[src/rtl/wrr_pop_scheduler_pkg.sv]
// Shared types and helpers for the weighted round-robin pop scheduler.
package wrr_pop_scheduler_pkg;

    typedef enum logic [1:0] {
        StIdle  = 2'd0,
        StScan  = 2'd1,
        StServe = 2'd2
    } state_e;

    // Index width that stays at least 1 bit for degenerate sizes.
    function automatic int unsigned idx_width(input int unsigned n);
        return (n > 1) ? $clog2(n) : 1;
    endfunction

endpackage

[src/rtl/wrr_pop_scheduler_if.sv]
// FIFO-bank / output-mux side signals of the scheduler, bundled with modports.
interface wrr_pop_scheduler_if
    import wrr_pop_scheduler_pkg::*;
#(
    parameter int unsigned QUEUE_QUANTITY = 4,
    parameter int unsigned DATA_BITS      = 8,
    parameter int unsigned MAX_WEIGHT     = 64
);
    localparam int unsigned W   = idx_width(MAX_WEIGHT);
    localparam int unsigned SEL = idx_width(QUEUE_QUANTITY);

    logic                        enb;
    logic [QUEUE_QUANTITY*W-1:0] pesos;
    logic [QUEUE_QUANTITY-1:0]   buf_empty;
    logic                        out_ready;
    logic [QUEUE_QUANTITY-1:0]   pop;
    logic [SEL-1:0]              selector;
    logic                        selector_enb;
    // FIFO read word on its way to the mux; the scheduler never looks at it.
    logic [DATA_BITS-1:0]        data;

    modport master (
        input  enb, pesos, buf_empty, out_ready,
        output pop, selector, selector_enb
    );

    modport slave (
        output enb, pesos, buf_empty, out_ready, data,
        input  pop, selector, selector_enb
    );

endinterface

[src/rtl/wrr_pop_scheduler_rr_next_eligible.sv]
// Circular priority encoder: first eligible index strictly after ptr, wrapping around.
module wrr_pop_scheduler_rr_next_eligible #(
    parameter int unsigned QUEUE_QUANTITY = 4,
    parameter int unsigned SEL            = 2
) (
    input  logic [QUEUE_QUANTITY-1:0] eligible,
    input  logic [SEL-1:0]            ptr,
    output logic [SEL-1:0]            next,
    output logic                      found
);

    logic [SEL-1:0] idx;

    // Walk offsets from farthest to nearest so the nearest eligible queue wins.
    always_comb begin
        next  = '0;
        found = 1'b0;
        idx   = '0;
        for (int i = QUEUE_QUANTITY; i >= 1; i--) begin
            idx = SEL'((int'(ptr) + i) % QUEUE_QUANTITY);
            if (eligible[idx]) begin
                next  = idx;
                found = 1'b1;
            end
        end
    end

endmodule

[src/rtl/wrr_pop_scheduler.sv]
// Weighted round-robin pop scheduler: grants bursts of up to pesos[q] pops to each FIFO in turn.
module wrr_pop_scheduler
    import wrr_pop_scheduler_pkg::*;
#(
    parameter int unsigned QUEUE_QUANTITY = 4,
    parameter int unsigned MAX_WEIGHT     = 64
) (
    input logic               clk,
    input logic               rst,
    wrr_pop_scheduler_if.master bus
);

    localparam int unsigned W   = idx_width(MAX_WEIGHT);
    localparam int unsigned SEL = idx_width(QUEUE_QUANTITY);

    state_e                    fsm;
    logic [SEL-1:0]            ptr;
    logic [SEL-1:0]            cur;
    logic [W-1:0]              credit;
    logic [SEL-1:0]            selector;
    logic                      selector_enb;
    logic [QUEUE_QUANTITY-1:0] eligible;
    logic [QUEUE_QUANTITY-1:0] pop;
    logic [SEL-1:0]            next_q;
    logic [W-1:0]              next_weight;
    logic                      found;
    logic                      pop_any;

    always_comb begin
        eligible = '0;
        for (int q = 0; q < QUEUE_QUANTITY; q++) begin
            eligible[q] = !bus.buf_empty[q] && (bus.pesos[q*W +: W] != '0);
        end
    end

    wrr_pop_scheduler_rr_next_eligible #(
        .QUEUE_QUANTITY (QUEUE_QUANTITY),
        .SEL            (SEL)
    ) u_next (
        .eligible (eligible),
        .ptr      (ptr),
        .next     (next_q),
        .found    (found)
    );

    always_comb begin
        next_weight = bus.pesos[int'(next_q)*W +: W];
        pop_any     = (fsm == StServe) && bus.enb && bus.out_ready && !bus.buf_empty[cur];
        pop         = '0;
        pop[cur]    = pop_any;
    end

    always_ff @(posedge clk) begin
        if (rst) begin
            fsm          <= StIdle;
            ptr          <= SEL'(QUEUE_QUANTITY - 1);
            cur          <= '0;
            credit       <= '0;
            selector     <= '0;
            selector_enb <= 1'b0;
        end else if (!bus.enb) begin
            selector_enb <= 1'b0;
        end else begin
            // Output stage lines up with the one-cycle FIFO read latency.
            selector_enb <= pop_any;
            if (pop_any) selector <= cur;
            unique case (fsm)
                StIdle: begin
                    if (|eligible) fsm <= StScan;
                end
                StScan: begin
                    if (found) begin
                        cur    <= next_q;
                        ptr    <= next_q;
                        credit <= next_weight;
                        fsm    <= StServe;
                    end else begin
                        fsm <= StIdle;
                    end
                end
                StServe: begin
                    // An emptied FIFO forfeits its remaining credit.
                    if (bus.buf_empty[cur]) begin
                        fsm <= StScan;
                    end else if (pop_any) begin
                        if (credit == W'(1)) fsm <= StScan;
                        else                 credit <= credit - W'(1);
                    end
                end
                default: fsm <= StIdle;
            endcase
        end
    end

    assign bus.pop          = pop;
    assign bus.selector     = selector;
    assign bus.selector_enb = selector_enb;

endmodule
[src/flat_wrapper.sv]
// flat-port wrapper written by rule: the top's interface ports become plain ports
module wrr_pop_scheduler_flat import wrr_pop_scheduler_pkg::*;
#(
    parameter int unsigned QUEUE_QUANTITY = 4,
    parameter int unsigned MAX_WEIGHT     = 64
)
  (clk, rst, bus_enb, bus_pesos, bus_buf_empty, bus_out_ready, bus_pop, bus_selector, bus_selector_enb);
  wrr_pop_scheduler_if #(.QUEUE_QUANTITY(QUEUE_QUANTITY), .MAX_WEIGHT(MAX_WEIGHT)) bus_i ();
  input logic clk;
  input logic rst;
  input wire logic [$bits(bus_i.enb)-1:0] bus_enb;
  input wire logic [$bits(bus_i.pesos)-1:0] bus_pesos;
  input wire logic [$bits(bus_i.buf_empty)-1:0] bus_buf_empty;
  input wire logic [$bits(bus_i.out_ready)-1:0] bus_out_ready;
  output wire logic [$bits(bus_i.pop)-1:0] bus_pop;
  output wire logic [$bits(bus_i.selector)-1:0] bus_selector;
  output wire logic [$bits(bus_i.selector_enb)-1:0] bus_selector_enb;
  assign bus_i.enb = bus_enb;
  assign bus_i.pesos = bus_pesos;
  assign bus_i.buf_empty = bus_buf_empty;
  assign bus_i.out_ready = bus_out_ready;
  assign bus_pop = bus_i.pop;
  assign bus_selector = bus_i.selector;
  assign bus_selector_enb = bus_i.selector_enb;
  wrr_pop_scheduler #(.QUEUE_QUANTITY(QUEUE_QUANTITY), .MAX_WEIGHT(MAX_WEIGHT)) u_core (.clk(clk), .rst(rst), .bus(bus_i));
endmodule
[config.mk]
export PLATFORM = ihp-sg13g2
export DESIGN_NAME = wrr_pop_scheduler_flat
export DESIGN_NICKNAME = d
export VERILOG_FILES = /design/src/rtl/wrr_pop_scheduler_pkg.sv /design/src/rtl/wrr_pop_scheduler_if.sv /design/src/rtl/wrr_pop_scheduler_rr_next_eligible.sv /design/src/rtl/wrr_pop_scheduler.sv /design/src/flat_wrapper.sv
export SDC_FILE = /design/constraint.sdc
export NUM_CORES = 1
export LEC_CHECK = 0
export BUFFER_PORTS_ARGS = -buffer_cell sg13g2_buf_2
export CORE_MARGIN = 22
export CORE_UTILIZATION = 30
export DETAILED_ROUTE_END_ITERATION = 10
export GPL_ROUTABILITY_DRIVEN = 0
export GPL_TIMING_DRIVEN = 0
export PLACE_DENSITY = 0.61
export SLEW_MARGIN = 0
export SYNTH_ARGS = -nofsm -noshare
export SYNTH_HDL_FRONTEND = slang
export SYNTH_SLANG_ARGS = --single-unit
export TNS_END_PERCENT = 50
[constraint.sdc]
create_clock -name clk -period 1.96 [get_ports clk]
set_input_delay 0.392 -clock clk [delete_from_list [all_inputs] [get_ports clk]]
set_output_delay 0.392 -clock clk [all_outputs]
set_load 0.02 [all_outputs]
==> results <==
- The startpoint identified for the worst register-to-register timing path is u_core.fsm[1].
- The detailed router placed 1370 vias in this run.
- Setup repair after global routing left no endpoint under its margin.
- The upper clock frequency limit is 0.564 GHz.
- The aggregate global routing overflow is 0.
- The count of input and output buffers is 37.
- In the finished design, the share of the clock period the worst path needs comes to 0.905.
- The core box area is slightly above 7000 um2.
- The max-fanout violation count was 0.
- The y dimension of the die is 132 um.
- For this run, the total global-route usage over all layers was measured as 0.0464.
- The worst voltage drop across the vdd grid is between 0.0015 and 0.002 V.
- In this run the tightest slew margin relative to its limit is 0.857.
- The synthesized netlist occupies a cell area of between 2000 and 2500 um2.
- In the final layout, the share of cells above drive strength 1 is 0.238.
- The register bit count reported by yosys is 15.
- The sequential area share after synthesis is 0.319.
- The number of levels the H-tree was split into is 2.
- The placement-stage worst setup slack is -0.168 ns.
- After routing, the total negative slack on setup checks comes to 0 ns.
- Walking the worst path, the cells encountered are nand2b_1 > nor3_1 > nand2_1 > nor2_1 > buf_2.
- The total clock buffers created by CTS is 5.
- The biggest area contributor in the post-synthesis netlist is dfrbpq_1.
- STA classifies the critical path endpoint as a primary output.
- After detailed routing, the number of vias per cell comes to 6.14.
- The path category of the worst min-delay check is flip-flop to flip-flop.
- Setup violations remaining at the end of the flow were counted as 0.
- The start-to-end type of the worst setup path is flip-flop to primary output.
- The tree built by TritonCTS fans out to 15 sinks.
- The average routed wire per standard cell is 25.4 um.
- The number of cells on the worst reg-to-reg path is 8.
- The standard-cell row count is 22.
- The total length of routed wires is around 5700 um.
- The launching instance or port of the critical path is u_core.fsm[1].
- The area added between synthesis and finish is 23.7%.
- The area of the die is around 17000 um2.
- The buffer type at the clock tree root is buf_4.
- Entering global routing, the biggest net connects 9 pins.
- Of the post-synthesis cell area, the dominant cell type holds 0.319.
- The number of iterations in the first detailed-routing pass is 4.
- For this design the static power due to leakage is 282 nW.
- The largest buffer count on any clock path is 2.
- The required arrival time at the worst endpoint is 1.57 ns.
- The wire length of the first global-routing pass is ~9000 um.
- Counting I/O delays and the setup requirement, the final critical path takes 1.77 ns.
- The most frequent cell after synthesis is nor2_1.
- The total power per unit cell area is 269 nW/um2.
- The CTS tree is done.
- Along the worst path, the maximum fanout reaches 8.
- Sorting the synthesized cells by area gives the leading types as dfrbpq_1 32%, nor2_1 6.9%, a21oi_1 6.7%.
- Gates resized during post-CTS repair numbered 0.
- The critical path runs through a total of 5 cells.
- For the final database, setup skew stands at 0.00596 ns.
- The cell at the slowest stage of the critical path is nor3_1.
- 0 antenna diodes ended up in the layout.
- STA classifies the critical path startpoint as a flip-flop.
- Clock-pin slew was measured on the worst setup and hold paths at 0.04 ns.
- The gate family responsible for the most delay along the worst path is simple AND/OR/NAND/NOR gates.
- The most common flop cell mapped by yosys is dfrbpq_1.
- Together, buffers and inverters on the worst path number 1.
- The worst-margin pin slew is ~0.36 ns.
- The number of max-slew violations in the final report is 0.
- Max-cap violations in this run came to 0.
- The final layout contains 256 nets.
- Clock latency on the worst-skew pair, taken at its later pin, is 0.18 ns.
- The post-detailed-route DRC marker count is 0.
- The largest stage delay on the critical path is between 0.3 and 0.4 ns.
- The average instance in the mapped netlist occupies 14.0 um2.
- In the post-route analysis, the smallest setup slack over all paths is 0.186 ns.
- In this run the remaining antenna-violating nets after routing total 0.
- The number of hold violations in the final report was 0.
- The worst register-to-register path ends at u_core.credit[3].
- The initial antenna violation count is 0.
- In this run the horizontal extent of the chip is approximately 130 um.
- The total half-perimeter wirelength after legalization and detailed placement is 4760 um.
- In this run the register-to-register setup slack is 0.23 ns.
- The count of inserted tapcells is 0.
- For this design the top-level I/O count stands at 39.
- The number of violations reported at the end of detailed-routing iteration 0 is 87.
- For this run, the number of Yosys warnings is 1.
- The starting density of the core is 0.317.
- The critical path arrival is 1.38 ns.
- The synthesized netlist cell count is 164.
- The count of cell types in the netlist is 32.
- In the synthesized netlist, the cells that appear most often are 22 x nor2_1, 17 x a21oi_1, 16 x nand2_1.
- The flow ran to the end, and the final reports show no timing, DRC or antenna violations.
- The most critical setup path has its endpoint at bus_pop[1].
- The number of global-route vias before repair is 1397.
==> state kept, by name (all words and copies together) (netlist names) <==
signal and flops:
u_core.fsm 2, u_core.bus.selector 2, u_core.credit 6, u_core.bus.selector_enb 1, u_core.ptr 2, u_core.cur 2
==> power by group <==
group | total [mW] | switching [mW] | internal, mW
registers | 0.439 | 0.0113 | 0.428
clock network | 0.169 | 0.0735 | 0.0949
logic | 0.158 | 0.0793 | 0.0787
total | 0.766 | 0.164 | 0.601
==> layer usage <==
metal | GRT usage | wire, um | vias to the layer above
Metal5 | 0 | 0 | -
Metal4 | 0 | 163 | 0
Metal3 | 0.0704 | 2530 | 32
Metal2 | 0.121 | 2970 | 620
Metal1 | - | - | 718
==> placed cells by master, fill, tap and decap left out, drive strengths merged, types with 4 or more instances in the layout <==
cell | synthesis | final
nor3 | 10 | 10
a21oi | 17 | 17
buf | 4 | 48
nor2 | 22 | 22
nand2b | 5 | 5
nor4 | 8 | 8
tiehi | 1 | 15
and2 | 4 | 4
mux2 | 6 | 6
dfrbpq | 15 | 15
a221oi | 5 | 5
o21ai | 10 | 10
nand2 | 16 | 16
a21o | 6 | 6
inv | 8 | 9
==> final cells by class <==
type                       instances  area (um2)
clock buffer                       5        72.6
buffer                             4        29.0
inverter                           8        43.5
tie                               15         109
timing repair buffer              39         367
multi-input combinational        136        1490
clock inverter                     1        5.44
fill                             493        4420
sequential                        15         735
==> worst reg2reg max path: stages, from the launching register on <==
cell      delay, ns
dfrbpq_1       0.24
nand2b_1       0.24
nor3_1         0.37
nand2_1        0.14
o21ai_1        0.07
buf_1          0.19
o21ai_1        0.08
a221oi_1       0.16
a21o_1         0.14
==> through the flow <==
stage	instances	cell area [um2]	power [mW]	utilization	hold WS [ns]
after floorplan	178	2400	0.543	-	0.300
final	223	2850	0.766	0.392	0.295
after detailed placement	216	2750	0.595	0.378	0.291
after global routing	223	2850	0.801	0.392	0.314
after CTS	222	2820	0.767	0.389	0.302
after global placement	215	2740	0.594	0.377	0.290
==> how the worst min path moves through the flow <==
| stage | end | cells past startpoint | slack, ns | startpoint |
|---|---|---|---|---|
| final | u_core.bus.selector[0] | 2 | 0.30 | u_core.bus.selector[0] |
| after global routing | u_core.bus.selector[1] | 2 | 0.31 | u_core.bus.selector[1] |
| after CTS | u_core.bus.selector[0] | 2 | 0.30 | u_core.bus.selector[0] |
| after detailed placement | u_core.bus.selector[1] | 2 | 0.29 | u_core.bus.selector[1] |
| after global placement | u_core.bus.selector[0] | 2 | 0.29 | u_core.bus.selector[0] |
| after floorplan | u_core.credit[5] | 2 | 0.30 | u_core.credit[5] |
==> repair_timing <==
item,4_1_cts,5_1_grt
setup buffers,0,1
hold buffers,0,0
endpoints found under the setup margin,0,4
==> cell families after synthesis <==
group	Yosys count	share of synthesized area
mux	9	0.0994
flops	15	0.319
simple gates	85	0.354
compound gates	41	0.186
other cells	1	0.00315
xor+xnor	1	0.00631
buf+inv	12	0.0315
Power figures use the tool's default switching activity.
